## src/rtl/svc_rv_div.sv

```systemverilog
// Iterative restoring divider for RV32M DIV/DIVU/REM/REMU in the EX stage.
// Holds busy while a division is in flight and drops it in the cycle done pulses.
module svc_rv_div #(
    parameter int XLEN = 32
) (
    input  logic            clk,
    input  logic            rst_n,
    input  logic            en,
    input  logic            kill,
    input  logic [1:0]      op,
    input  logic [XLEN-1:0] a,
    input  logic [XLEN-1:0] b,
    output logic            busy,
    output logic [XLEN-1:0] result,
    output logic            done
);
    localparam int CW = $clog2(XLEN);

    typedef enum logic [1:0] {ST_IDLE, ST_BUSY, ST_DONE} state_t;

    state_t          state_q, state_d;
    logic [1:0]      op_q, op_d;
    logic            sign_a_q, sign_a_d;
    logic            sign_b_q, sign_b_d;
    logic [XLEN-1:0] divisor_q, divisor_d;
    logic [XLEN-1:0] quo_q, quo_d;
    logic [XLEN-1:0] rem_q, rem_d;
    logic [CW-1:0]   cnt_q, cnt_d;
    logic [XLEN-1:0] result_q, result_d;

    // Operand decode for the IDLE launch
    logic            in_signed, a_neg, b_neg, div_zero, ovf;
    logic [XLEN-1:0] a_abs, b_abs, special_val;

    // One restoring step
    logic [XLEN:0]   rem_shift;
    logic            q_bit;
    logic [XLEN-1:0] rem_step, quo_step, quo_fix, rem_fix;
    logic            op_signed;

    always_comb begin
        in_signed   = !op[0];
        a_neg       = in_signed && a[XLEN-1];
        b_neg       = in_signed && b[XLEN-1];
        a_abs       = a_neg ? ('0 - a) : a;
        b_abs       = b_neg ? ('0 - b) : b;
        div_zero    = (b == '0);
        ovf         = in_signed && (a == {1'b1, {(XLEN-1){1'b0}}}) && (b == '1);
        if (div_zero)
            special_val = op[1] ? a : '1;
        else
            special_val = op[1] ? '0 : a;

        // The shifted partial remainder can exceed XLEN bits; its top bit forces a subtract.
        rem_shift = {rem_q, quo_q[XLEN-1]};
        q_bit     = rem_shift[XLEN] || (rem_shift[XLEN-1:0] >= divisor_q);
        rem_step  = q_bit ? (rem_shift[XLEN-1:0] - divisor_q) : rem_shift[XLEN-1:0];
        quo_step  = {quo_q[XLEN-2:0], q_bit};
        op_signed = !op_q[0];
        quo_fix   = (op_signed && (sign_a_q ^ sign_b_q)) ? ('0 - quo_step) : quo_step;
        rem_fix   = (op_signed && sign_a_q) ? ('0 - rem_step) : rem_step;
    end

    always_comb begin
        state_d   = state_q;
        op_d      = op_q;
        sign_a_d  = sign_a_q;
        sign_b_d  = sign_b_q;
        divisor_d = divisor_q;
        quo_d     = quo_q;
        rem_d     = rem_q;
        cnt_d     = cnt_q;
        result_d  = result_q;
        busy      = 1'b0;
        done      = 1'b0;

        case (state_q)
            ST_IDLE: begin
                if (en && !kill) begin
                    busy      = 1'b1;
                    op_d      = op;
                    sign_a_d  = a_neg;
                    sign_b_d  = b_neg;
                    quo_d     = a_abs;
                    divisor_d = b_abs;
                    rem_d     = '0;
                    cnt_d     = CW'(XLEN - 1);
                    if (div_zero || ovf) begin
                        result_d = special_val;
                        state_d  = ST_DONE;
                    end else begin
                        state_d  = ST_BUSY;
                    end
                end
            end
            ST_BUSY: begin
                busy  = 1'b1;
                rem_d = rem_step;
                quo_d = quo_step;
                cnt_d = cnt_q - CW'(1);
                if (cnt_q == '0) begin
                    result_d = op_q[1] ? rem_fix : quo_fix;
                    state_d  = ST_DONE;
                end
            end
            ST_DONE: begin
                // en still belongs to the completing instruction here
                done    = 1'b1;
                state_d = ST_IDLE;
            end
            default: state_d = ST_IDLE;
        endcase

        if (kill) begin
            state_d  = ST_IDLE;
            result_d = result_q;
            busy     = 1'b0;
            done     = 1'b0;
        end
        if (!rst_n) begin
            busy = 1'b0;
            done = 1'b0;
        end
    end

    always_ff @(posedge clk) begin
        if (!rst_n) begin
            state_q   <= ST_IDLE;
            op_q      <= '0;
            sign_a_q  <= 1'b0;
            sign_b_q  <= 1'b0;
            divisor_q <= '0;
            quo_q     <= '0;
            rem_q     <= '0;
            cnt_q     <= '0;
            result_q  <= '0;
        end else begin
            state_q   <= state_d;
            op_q      <= op_d;
            sign_a_q  <= sign_a_d;
            sign_b_q  <= sign_b_d;
            divisor_q <= divisor_d;
            quo_q     <= quo_d;
            rem_q     <= rem_d;
            cnt_q     <= cnt_d;
            result_q  <= result_d;
        end
    end

    assign result = result_q;

endmodule
```

## config.mk

```make
export PLATFORM = ihp-sg13g2
export DESIGN_NAME = svc_rv_div
export DESIGN_NICKNAME = d
export VERILOG_FILES = /design/src/rtl/svc_rv_div.sv
export SDC_FILE = /design/constraint.sdc
export NUM_CORES = 1
export LEC_CHECK = 0
export BUFFER_PORTS_ARGS = -buffer_cell sg13g2_buf_2
export CORE_ASPECT_RATIO = 1.5
export CORE_MARGIN = 18
export CORE_UTILIZATION = 54
export DETAILED_ROUTE_END_ITERATION = 6
export PLACE_DENSITY = 0.76
export SYNTH_ARGS = -nofsm -noshare
export SYNTH_HDL_FRONTEND = slang
export SYNTH_SLANG_ARGS = --single-unit
export TNS_END_PERCENT = 10
```

## constraint.sdc

```tcl
create_clock -name clk -period 2.8 [get_ports clk]
set_input_delay 0.28 -clock clk [delete_from_list [all_inputs] [get_ports clk]]
set_output_delay 0.28 -clock clk [all_outputs]
set_load 0.01 [all_outputs]
```

### Word-level counts from Yosys, hierarchy flattened

Cells that the tools add are included.

* output and inout bits: 34
* word-level logic and storage cells: 77
* flip-flop bits (word level): 139
* bits of input ports: 70

* equality and inequality tests: 7
* order comparisons: 1
* reduce and logical (&&, ||, !) cells: 21
* add/subtract/negate cells: 6
* bitwise logic cells: 3
* multiplexer cells: 30

Operators by type and width (count)
* $mux 32: 14
* $pmux 32 s2: 3
* $sub 1x32->32 const A: 4
* $eq 32x32->1 const B: 2
* $ge 32x32->1: 1
* $logic_not 32->1: 1
* $sub 32x32->32: 1
* $pmux 5 s2: 1
* $logic_and 1x1->1: 7
* $mux 1: 6
* $mux 2: 3
* $ne 2x2->1 const B: 3
* $reduce_and 2->1: 3
* $logic_not 5->1: 1
* $mux 5: 1
* $reduce_and 5->1: 1
* $sub 5x1->5 const B: 1
* $pmux 2 s2: 1
* $logic_not 1->1: 3
* $eq 2x1->1 const B: 1
* $eq 2x2->1 const B: 1
* $logic_not 2->1: 1
* $logic_or 1x1->1: 2
* $not 1->1: 2
* 4 further kinds: 4

### Logic depth before layout (Yosys ltp)

Gate-level depths: netlist of run 1.

* word-level depth: 8
* mapped depth: 26
* mapped depth without buffers: 15

### Worst setup path after synthesis of run 1

Ideal clock, no wire load.

* kind: register -> register
* start: reg rem_q[8]
* end: reg result_q[29], in the netlist result[29]
* arrival: 2.892 ns
* setup time: 0.138 ns
* clock period less this slack: 3.030 ns
* required time: 2.662 ns
* path slack: -0.230 ns
* path buffers: 10
* stages on the path, launching flop included: 26
* cells stage by stage: dfrbpq_1 > buf_16 > nand2b_2 > a21oi_2 > buf_8 > and4_1 > buf_8 > a221oi_1 > a21o_1 > buf_4 > a21o_2 > buf_8 > buf_16 > and3_2 > nor4_2 > and4_1 > buf_4 > and4_1 > buf_8 > and3_2 > buf_8 > and3_2 > buf_8 > and4_1 > o21ai_1 > a221oi_1

* longest elaborated chain between the ends: 8
* elaborated cells between the ends (all ways): 11
* classes of those cells: add/sub (3); order compare (1); mux (6); reduce/logical (1)

RTL lines
* from (decl): RTL line 27 `logic [XLEN-1:0] rem_q, rem_d;`
* from (signal assigned): RTL line 144 `rem_q <= rem_d;`
* $ge 32x32->1: RTL line 56 `q_bit = rem_shift[XLEN] || (rem_shift[XLEN-1:0] >= divisor_q);`
* $logic_or 1x1->1: RTL line 56
* $mux 32: RTL line 57 `rem_step = q_bit ? (rem_shift[XLEN-1:0] - divisor_q) : rem_shift[XLEN-1:0];`
* $sub 1x32->32: RTL line 61 `rem_fix = (op_signed && sign_a_q) ? ('0 - rem_step) : rem_step;`
* $mux 32: RTL line 61
* $mux 32 *: RTL line 102 `result_d = op_q[1] ? rem_fix : quo_fix;`
* $mux 32 *: RTL line 101 `if (cnt_q == '0) begin`
* $pmux 32 s2 *: RTL line 77 `case (state_q)`
* to (signal assigned): RTL line 146 `result_q <= result_d;`
* to (decl): RTL line 29 `logic [XLEN-1:0] result_q, result_d;`

Every way passes the cells marked *; elsewhere a longest branch is shown, timed or not. The select of a mux whose other input is x is not followed.
A chain may end at the register's enable or synchronous reset.

### Final worst setup path of run 1

* start: reg divisor_q[6]
* end: reg result_q[29], in the netlist result[29]

* longest elaborated chain between the ends: 8
* elaborated cells between the ends (all ways): 11
* classes of those cells: add/sub (3); order compare (1); mux (6); reduce/logical (1)

RTL lines
* from (decl): RTL line 25 `logic [XLEN-1:0] divisor_q, divisor_d;`
* from (signal assigned): RTL line 142 `divisor_q <= divisor_d;`
* $ge 32x32->1: RTL line 56
* $logic_or 1x1->1: RTL line 56
* $mux 32: RTL line 57
* $sub 1x32->32: RTL line 61
* $mux 32: RTL line 61
* $mux 32 *: RTL line 102
* $mux 32 *: RTL line 101
* $pmux 32 s2 *: RTL line 77

Marks and branches as above.

==> out/results.ini, run 1 <==
[status]
status = complete, but fails checks
failing_checks = max-fanout violations, negative setup slack

[yosys]
syn-mean-instance-area_um2 = 12.4
synth_seq_cells = 139
post-synth-top-area-fraction = 0.265
post_synth_main_area_contributors = sg13g2_dfrbpq_1 27%, sg13g2_a21oi_1 7.6%, sg13g2_nor2_1 6.9%
synth.largest_area_cell = sg13g2_dfrbpq_1
post_synthesis_cells = 2068
synth_cell_types = 41
proportion_of_synthesized_chip_area_in_sequential_cells = 0.265
yosysMostFrequentCell = sg13g2_nor2_1
synth.top_cells.by_count = 244 x sg13g2_nor2_1, 215 x sg13g2_a21oi_1, 176 x sg13g2_buf_1, 139 x sg13g2_dfrbpq_1, 138 x sg13g2_o21ai_1
cell_area_synth_um2 = 25700
yosys_warnings = 1
postSynth.topFlopCell = sg13g2_dfrbpq_1

[detailed_routing]
finalWirelength_um = 66600
routed_via_density = 6.53
drtPass1Iterations = 5
drc = 0
wl_metal4_um = 7400
metal2Wirelength_um = 33500
routedWlPerCell_um = 26.7
drt_iter0_drc = 1492
metal3RoutedLength_um = 25600
dr_total_vias = 16300
final_antenna_net_count = 0

[cells_and_area]
finalCoreUtilization = 0.637
finish.net_count = 2557
multi_input_comb_area_um2 = 15800
fillCellCount = 2559
n_antenna_cell = 0
final_cell_area_um2 = 29900
fraction_of_final_layout_cells_with_drive_strength_greater_than_1 = 0.117
area_growth_syn_to_layout_pct = 16.5
seq_area_um2 = 6830

[power]
peak_supply_drop_mv = 6.01
netSwitchingFraction = 0.242
netSwitchingPower_mw = 1.60
power_dens_cells_nw_per_um2 = 221
pwr-share-clk = 0.378
internal_power_mw = 5.00
combinationalPowerShare = 0.191
leakagePower_nw = 1220
pwr-share-seq = 0.431

[worst_setup_path]
timing.reg2reg.worst_path_depth = 17
critical_path_class = register to register
cp-end-kind = register
crit_path_max_fanout = 7
crit_path_launch_type = register
worst_ep_required_time_ns = 3.03
r2r_slack_ns = -0.12
critical_path.reg2reg.startpoint = divisor_q[6]
crit_arrival_ns = 3.15
regToRegEndpoint = result[29]

[clock_network]
cts.sinks = 139
cts_buffer_depth = 3
cts-hold-fix-buffers = 0
tritoncts.num_buffers = 49
clkSlewWorstSetupHoldPaths_ns = 0.03
cts_tree = built
cts_htree_levels = 5
clock_latency_ns = 0.38
clock-root-buffer = sg13g2_buf_8

[job]
maxCapViolations = 0

[placed_design]
dp_worst_setup_slack_ns = -0.189
gp_congestion = 0.536
post_dp_cell_area_um2 = 27700
port_buffer_cells = 103
dp_hpwl_um = 53000

[timing]
fin_skew_ns = 0.00794
fin_tns_setup_ns = -0.612
post-route-period-util = 1.04
timing.final.ws_setup_ns = -0.120
finalWorstPathRequiredPeriod_ns = 2.92
timing.fmax_ghz = 0.342
grt_setup_unrepaired = true
whs_ns = 0.117
slew_headroom = 0.786
finalHoldViolations = 0
tightest_slew_ns = 0.536
maxSlewViolCount = 0
number_of_max_fanout_violations_in_the_final_report = 1
setup_viol_count_final = 13

[floorplan]
fp.dieArea_um2 = 64900
starting_density_of_the_core = 0.547
die_h_um = 303
die_x_um = 214
floorplan.core_area_um2 = 47000
io_pins = 104
fp-row-count = 70
tapcell.inserted = 0

[grt]
global_route.overflow_total = 0
grt_antenna_before_repair = 0
via_count_of_the_first_global_routing_pass = 15200
global_route_wire_length_before_repair_um = 102000
maximum_number_of_pins_on_one_net_before_global_route_repair = 17
global_route.usage.total = 0.134

[min_path]
holdPathEnd = result[3]
hold_path_class = input port to register
whs_path_depth = 2
min-delay-start = rst_n

## cell families after synthesis
kind of cell              share of synthesized area
other                                      0.000282
and+or+nand+nor                               0.318
buffers and inverters                         0.127
AOI/OAI and AO/OA                             0.190
muxes                                       0.00989
DFF                                           0.265
xor gates and xnor gates                     0.0898
## registers in the layout, summed over array words and instances (netlist names)
register,cells
state_q,2
result,32
quo_q,32
cnt_q,5
sign_a_q,1
divisor_q,32
op_q,2
sign_b_q,1
rem_q,32
## critical path, cell delays in order, from the launching register on
cell and delay (ns):
sg13g2_dfrbpq_1 0.25, sg13g2_inv_1 0.08, sg13g2_a21oi_2 0.12, sg13g2_and4_1 0.21, sg13g2_a221oi_1 0.14, sg13g2_a21o_1 0.19
sg13g2_a21o_2 0.18, sg13g2_buf_8 0.10, sg13g2_buf_1 0.08, sg13g2_nand4_1 0.05, sg13g2_nand4_1 0.16, sg13g2_nor4_2 0.23
sg13g2_and4_1 0.23, sg13g2_and3_2 0.16, sg13g2_and3_2 0.17, sg13g2_and4_1 0.17, sg13g2_o21ai_1 0.09, sg13g2_a221oi_1 0.16
## per-layer routing
metal   vias to the layer above  track usage  part of all wire
Metal1                     7823            -                 -
Metal2                     7471        0.355              0.50
Metal3                      997        0.182              0.38
Metal4                       22       0.0173              0.11
Metal5                        -            0            0.0017
## area by class of cell
class / count / area share
multi-input combinational: 1553 / 0.527
sequential: 139 / 0.228
timing repair buffer: 511 / 0.141
clock buffer: 50 / 0.0505
tie: 139 / 0.0337
inverter: 94 / 0.0173
clock inverter: 11 / 0.00200
## power groups by stage
stage | Combinational [mW] | Clock [mW] | Sequential, mW
5_1_grt | 1.37 | 2.61 | 2.85
3_5_place_dp | 1.14 | 0 | 2.86
6_report | 1.26 | 2.49 | 2.84
3_3_place_gp | 1.12 | 0 | 2.86
2_1_floorplan | 0.914 | 0 | 2.83
4_1_cts | 1.19 | 2.50 | 2.84
## through the flow
stage | power, mW | cells
5_1_grt | 6.83 | 2497
3_5_place_dp | 4.01 | 2388
2_1_floorplan | 3.75 | 2206
4_1_cts | 6.54 | 2482
6_report | 6.60 | 2497
3_3_place_gp | 3.98 | 2388
## worst max-delay path by stage
| stage | from | to | slack (ns) | cells past startpoint |
|---|---|---|---|---|
| finish | divisor_q[6] | result[29] | -0.12 | 17 |
| global route | divisor_q[4] | result[29] | -0.23 | 18 |
| CTS | divisor_q[24] | result[29] | 0.006 | 18 |
| detailed placement | divisor_q[4] | result[31] | -0.19 | 18 |
| global placement | divisor_q[4] | result[31] | -0.09 | 18 |
| floorplan | rem_q[8] | result[29] | -0.16 | 25 |
## cell usage in the layout, fill, tap and decap left out, types with 46 or more instances in the layout
cell type        count
sg13g2_a221oi_1     59
sg13g2_buf_8        46
sg13g2_inv_1       102
sg13g2_a21oi_1     201
sg13g2_o21ai_1     138
sg13g2_buf_2       139
sg13g2_nand2b_1     49
sg13g2_dfrbpq_1    130
sg13g2_xnor2_1     122
sg13g2_buf_1       353
sg13g2_nor2_1      242
sg13g2_nor3_1       87
sg13g2_nor2b_1      53
sg13g2_tiehi       139
sg13g2_nand2_1     116
sg13g2_nand4_1      50
sg13g2_nand3_1     101
sg13g2_and2_1       60
## timing repair
item	in CTS	in global routing
endpoints found under the setup margin	17	33
pin swaps	28	58
gates resized for setup	26	40
setup buffers	33	22
No activity file was read; power rests on OpenSTA's default activity.
==> inputs of run 2 (changes only) <==
- PLACE_DENSITY: 0.76 -> 0.86
==> out/results.ini, run 2 (synthesized netlist as in run 1, its figures left out) <==
[timing]
finalHoldViolations = 0  ; unchanged
maxSlewViolCount = 0  ; unchanged
whs_ns = 0.121  ; +0.00455 ns
slew_headroom = 0.787  ; about the same
fin_skew_ns = 0.00673  ; -0.00121 ns
number_of_max_fanout_violations_in_the_final_report = 1  ; unchanged
grt_setup_unrepaired = true
finalWorstPathRequiredPeriod_ns = 2.90  ; -0.0174 ns
setup_viol_count_final = 12  ; -1
tightest_slew_ns = 0.535  ; -0.00127 ns
post-route-period-util = 1.04  ; -0.00621
timing.fmax_ghz = 0.345  ; +0.60%
timing.final.ws_setup_ns = -0.102  ; +0.0174 ns

[detailed_routing]
final_antenna_net_count = 0  ; unchanged
drtPass1Iterations = 5  ; unchanged
finalWirelength_um = 66200  ; -0.65%
drc = 0  ; unchanged
routedWlPerCell_um = 27.1  ; +1.6%
dr_total_vias = 16300  ; +0.098%
drt_iter0_drc = 1450  ; -2.8%
routed_via_density = 6.69  ; +2.4%

[worst_setup_path]
cp-end-kind = register
regToRegEndpoint = result[29]
critical_path.reg2reg.startpoint = divisor_q[1]
crit_arrival_ns = 3.14  ; about the same
critical_path.cell_chain = nor2b_1 > nor3_1 > or3_1 > buf_2 > buf_8 > buf_1 > a21oi_2 > or3_2 > a21oi_1 > a221oi_1 > or3_1 > a221oi_1 > and4_1 > and3_2 > and3_2 > and4_1 > o21ai_1 > a221oi_1
worst_ep_required_time_ns = 3.04  ; about the same
critical_path_class = register to register
crit_path_max_incr_delay_ns = 0.26  ; about the same
timing.reg2reg.worst_path_depth = 18  ; +1
most_common_cell_type_on_the_critical_path = sg13g2_a221oi_1
highest_delay_cell_along_the_critical_path = sg13g2_or3_2
r2r_slack_ns = -0.10  ; +0.02 ns
crit_path_max_fanout = 7  ; unchanged
crit_path_launch_type = register

[power]
total_power_mw = 6.57  ; -0.40%
peak_supply_drop_mv = 6.55  ; +9.0%
internal_power_mw = 4.99  ; -0.28%
netSwitchingPower_mw = 1.59  ; -0.80%
netSwitchingFraction = 0.241  ; -0.000956
pwr-share-seq = 0.433  ; +0.002
combinationalPowerShare = 0.187  ; -0.004
pwr-share-clk = 0.380  ; +0.002
leakagePower_nw = 1260  ; +3.7%
power_dens_cells_nw_per_um2 = 223  ; +1.3%

[clock_network]
cts_buffer_depth = 3  ; unchanged
cts-hold-fix-buffers = 0  ; unchanged
cts_tree = built
clock-root-buffer = sg13g2_buf_8
clkSlewWorstSetupHoldPaths_ns = 0.03  ; about the same
cts_htree_levels = 5  ; unchanged
tritoncts.num_buffers = 49  ; unchanged
clock_latency_ns = 0.38  ; about the same
cts.sinks = 139  ; unchanged

[min_path]
min-delay-start = rst_n
whs_path_depth = 3  ; +1
hold_path_class = input port to register
holdPathEnd = state_q[0]

[cells_and_area]
finalCoreUtilization = 0.626  ; -0.0107
n_antenna_cell = 0  ; unchanged
seq_area_um2 = 6830  ; about the same
area_growth_syn_to_layout_pct = 14.5
final_cell_area_um2 = 29400  ; -1.7%
top_library_cells_by_usage_in_the_layout_fill_and_taps_aside = 305 x sg13g2_buf_1, 244 x sg13g2_nor2_1, 206 x sg13g2_a21oi_1
layout_commonest_cell = sg13g2_buf_1
multi_input_comb_area_um2 = 15700  ; -0.23%
finish.net_count = 2503  ; -2.1%
fraction_of_final_layout_cells_with_drive_strength_greater_than_1 = 0.115  ; -0.00268
fillCellCount = 2483  ; -3.0%

[grt]
global_route_wire_length_before_repair_um = 100000  ; -1.8%
grt_antenna_before_repair = 0  ; unchanged
maximum_number_of_pins_on_one_net_before_global_route_repair = 17  ; unchanged
global_route.usage.total = 0.132  ; -0.00192
via_count_of_the_first_global_routing_pass = 14800  ; -2.2%
global_route.overflow_total = 0  ; unchanged

[floorplan]
floorplan.core_area_um2 = 47000  ; unchanged
tapcell.inserted = 0  ; unchanged
die_h_um = 303  ; unchanged
io_pins = 104  ; unchanged
die_x_um = 214  ; unchanged
starting_density_of_the_core = 0.547  ; unchanged
fp.dieArea_um2 = 64900  ; unchanged
fp-row-count = 70  ; unchanged

[status]
status = complete, but fails checks
failing_checks = max-fanout violations, negative setup slack

[placed_design]
dp_hpwl_um = 53000  ; -0.14%
gp_congestion = 0.538  ; +0.26%
port_buffer_cells = 103  ; unchanged
post_dp_cell_area_um2 = 27400  ; -1.1%

[job]
maxCapViolations = 0  ; unchanged

==> run 2: metal layers <==
metal	vias to the layer above	global-route usage	routed length [um]
Metal1	7729	-	-
Metal2	7428	0.343	31800
Metal3	1150	0.176	25000
Metal4	22	0.0279	9200
Metal5	-	0	125
==> run 2: layout make-up <==
class,count,area share
Tie cell,139,0.0343
Clock inverter,11,0.00203
Inverter,94,0.0176
Multi-Input combinational cell,1553,0.535
Timing Repair Buffer,457,0.128
Sequential cell,139,0.232
Clock buffer,49,0.0511
==> run 2: worst max-delay path: cells and delay by family (launching register included) <==
family          cells  cell delay (ns)
simple gates        9             1.55
compound gates      6             0.74
buf+inv             3             0.25
flops               1             0.21
==> run 2: power by group through the flow <==
stage	clock [mW]	sequential, mW	combinational (mW)
after floorplan	0	2.83	0.914
after global placement	0	2.86	1.10
after detailed placement	0	2.86	1.13
after CTS	2.50	2.84	1.16
after global routing	2.61	2.85	1.34
final	2.50	2.85	1.23
==> run 2: timing repair <==
item / 4_1_cts / 5_1_grt
gates resized for setup: 9 / 35
pin swaps: 13 / 39
setup buffers: 11 / 25
endpoints found under the setup margin: 25 / 26
==> run 2: worst max path at each step <==
| stage | startpoint | cells after the start | slack [ns] | end |
|---|---|---|---|---|
| after global placement | divisor_q[29] | 17 | -0.19 | result[29] |
| after CTS | divisor_q[26] | 19 | 0.0004 | result[31] |
| after floorplan | rem_q[8] | 25 | -0.16 | result[29] |
| after global routing | divisor_q[25] | 19 | -0.22 | result[29] |
| after detailed placement | divisor_q[29] | 17 | -0.29 | result[29] |
| final | divisor_q[1] | 18 | -0.10 | result[29] |
==> run 2: stage by stage <==
| step | cells | TNS, ns | worst slack, ns |
|---|---|---|---|
| detailed placement | 2346 | -5.26 | -0.289 |
| global route | 2442 | -3.43 | -0.224 |
| global placement | 2346 | -2.41 | -0.186 |
| finish | 2442 | -0.714 | -0.102 |
| floorplan | 2206 | -0.279 | -0.158 |
| CTS | 2417 | 0 | 0.000384 |
==> inputs of run 3 (changes only) <==
- ABC_AREA: unset -> 1
- PLACE_DENSITY: 0.86 -> 0.87
==> out/results.ini, run 3 <==
[cells_and_area]
layout_commonest_cell = sg13g2_buf_1
n_antenna_cell = 0  ; unchanged
fraction_of_final_layout_cells_with_drive_strength_greater_than_1 = 0.130  ; +0.0150
finish.net_count = 2590  ; +3.5%
area_growth_syn_to_layout_pct = 35.9
finalNonFillerCells = 2530  ; +3.6%
top_library_cells_by_usage_in_the_layout_fill_and_taps_aside = 570 x sg13g2_buf_1, 267 x sg13g2_a21oi_1, 255 x sg13g2_nand2_1

[floorplan]
die_x_um = 196  ; -8.5%
fp.dieArea_um2 = 54000  ; -17%
tapcell.inserted = 0  ; unchanged
io_pins = 104  ; unchanged
die_h_um = 276  ; -9.0%
floorplan.core_area_um2 = 38000  ; -19%
fp-row-count = 63  ; -10%
starting_density_of_the_core = 0.546  ; -0.000993

[clock_network]
clock-root-buffer = sg13g2_buf_8
cts_htree_levels = 5  ; unchanged
cts_tree = built
clock_latency_ns = 0.38  ; about the same
clkSlewWorstSetupHoldPaths_ns = 0.03  ; about the same
cts.sinks = 139  ; unchanged
tritoncts.num_buffers = 49  ; unchanged
cts_buffer_depth = 3  ; unchanged

[placed_design]
place.detailed.instances = 2366  ; +0.85%
dp_worst_setup_slack_ns = -1.14  ; -0.855 ns
gp_congestion = 0.545  ; +1.3%
port_buffer_cells = 103  ; unchanged
dp_hpwl_um = 40800  ; -23%

[detailed_routing]
drt_iter0_drc = 1756  ; +21%
metal2Wirelength_um = 29100  ; -8.6%
dr_total_vias = 16000  ; -2.2%
wl_metal4_um = 12000  ; +31%
drtPass1Iterations = 5  ; unchanged
routed_via_density = 6.31  ; -5.6%
metal3RoutedLength_um = 22800  ; -8.8%
routedWlPerCell_um = 25.3  ; -6.5%
finalWirelength_um = 64100  ; -3.2%
drc = 0  ; unchanged
final_antenna_net_count = 0  ; unchanged

[yosys]
proportion_of_synthesized_chip_area_in_sequential_cells = 0.329  ; +0.0637
synth.largest_area_cell = sg13g2_dfrbpq_1
post_synthesis_cells = 1721  ; -17%
cell_area_synth_um2 = 20700  ; -19%
post-synth-top-area-fraction = 0.329  ; +0.0637
syn-mean-instance-area_um2 = 12.0  ; -3.1%
yosysMostFrequentCell = sg13g2_nand2_1
synth_seq_cells = 139  ; unchanged
synth.top_cells.by_count = 288 x sg13g2_nand2_1, 281 x sg13g2_a21oi_1, 205 x sg13g2_o21ai_1, 173 x sg13g2_inv_1, 165 x sg13g2_nor2_1
yosys_warnings = 1  ; unchanged
post_synth_main_area_contributors = sg13g2_dfrbpq_1 33%, sg13g2_a21oi_1 12%, sg13g2_nand2_1 10%
synth_cell_types = 32  ; -22%
postSynth.topFlopCell = sg13g2_dfrbpq_1

[worst_setup_path]
cp-end-kind = register
crit_path_max_incr_delay_ns = 0.19  ; -0.07 ns
worst_ep_required_time_ns = 3.04  ; about the same
most_common_cell_type_on_the_critical_path = sg13g2_nand2_2
crit_path_max_fanout = 8  ; +1
setup.worst_path.start = divisor_q[1]
crit_path_launch_type = register
critical_path_class = register to register
r2r_slack_ns = -1.52  ; -1.42 ns
cp-endpoint = result[25]
timing.reg2reg.worst_path_depth = 45  ; +27
crit_arrival_ns = 4.56  ; +1.42 ns
regToRegEndpoint = result[25]
highest_delay_cell_along_the_critical_path = sg13g2_dfrbpq_1
critical_path.reg2reg.startpoint = divisor_q[1]

[power]
peak_supply_drop_mv = 20.2  ; +210%
total_power_mw = 6.67  ; +1.5%
power_dens_cells_nw_per_um2 = 237  ; +6.1%
leakagePower_nw = 826  ; -35%

[timing]
number_of_max_fanout_violations_in_the_final_report = 1  ; unchanged
post-route-period-util = 1.54  ; +0.507
tightest_slew_ns = 0.467  ; -0.0676 ns
maxSlewViolCount = 0  ; unchanged
setup_viol_count_final = 67  ; +55
timing.fmax_ghz = 0.231  ; -33%
finalHoldViolations = 0  ; unchanged
fin_tns_setup_ns = -50.29  ; -49.58 ns
fin_skew_ns = 0.0176  ; +0.0109 ns
finalWorstPathRequiredPeriod_ns = 4.32  ; +1.42 ns
timing.final.ws_setup_ns = -1.52  ; -1.42 ns
grt_setup_unrepaired = true
whs_ns = 0.132  ; +0.0106 ns
slew_headroom = 0.814  ; +0.0270

[min_path]
hold_path_class = input port to register

[status]
failing_checks = max-fanout violations, negative setup slack
status = complete, but fails checks

[grt]
global_route.usage.total = 0.147  ; +0.0151
via_count_of_the_first_global_routing_pass = 14200  ; -4.3%
maximum_number_of_pins_on_one_net_before_global_route_repair = 17  ; unchanged
global_route.overflow_total = 0  ; unchanged
grt_antenna_before_repair = 0  ; unchanged
global_route_wire_length_before_repair_um = 94000  ; -6.4%

[job]
maxCapViolations = 0  ; unchanged

run 3: report_power, final:
group	switching, mW	total [mW]	internal [mW]
clock network	0.830	2.54	1.71
logic	0.791	1.29	0.500
registers	0.0472	2.84	2.79
run 3: layout make-up:
| cell class | instances | area [um^2] |
|---|---|---|
| Clock buffer | 50 | 1510 |
| Clock inverter | 11 | 59.9 |
| Fill cell | 1610 | 9810 |
| Inverter | 179 | 1050 |
| Multi-Input combinational cell | 1301 | 12200 |
| Sequential cell | 139 | 6810 |
| Tie cell | 139 | 1010 |
| Timing Repair Buffer | 711 | 5530 |
run 3: cell families after synthesis:
logic type      Yosys count  share of synthesized area
buf+inv                 280                     0.0985
xor+xnor                 99                     0.0694
simple gates            675                      0.266
flops                   139                      0.329
compound gates          527                      0.237
other cells               1                   0.000350
run 3: critical path: cells and delay by family (launching register included):
family,cells,cell delay (ns)
AO/OA/AOI/OAI,3,0.33
buffers and inverters,6,0.59
flip-flops,1,0.19
AND/OR/NAND/NOR,36,3.06
run 3: repair_timing:
action / in CTS / in global routing
hold buffers: 0 / 0
setup buffers: 90 / 18
setup endpoints to repair: 50 / 72
pin swaps: 21 / 22
gates resized for setup: 41 / 44
cloned: 0 / 0
run 3: routing by layer:
layer | GRT usage | part of all wire | vias to the layer above
Metal1 | - | - | 7251
Metal2 | 0.400 | 0.45 | 7091
Metal3 | 0.184 | 0.36 | 1595
Metal4 | 0.0341 | 0.19 | 36
Metal5 | 0 | 0.0026 | -
run 3: stage by stage:
step,util,area (um^2)
finish,0.742,28100
global route,0.742,28100
CTS,0.735,27900
detailed placement,0.672,25500
global placement,0.672,25500
floorplan,-,22000
run 3: how the worst min path moves through the flow:
stage | from | end | slack [ns] | depth (start not counted)
floorplan | sign_b_q | sign_b_q | 0.28 | 2
global placement | result[12] | result[12] | 0.29 | 2
detailed placement | quo_q[20] | quo_q[20] | 0.30 | 2
CTS | b[17] | divisor_q[17] | 0.12 | 3
global route | b[16] | divisor_q[16] | 0.10 | 3
finish | b[14] | divisor_q[14] | 0.13 | 3
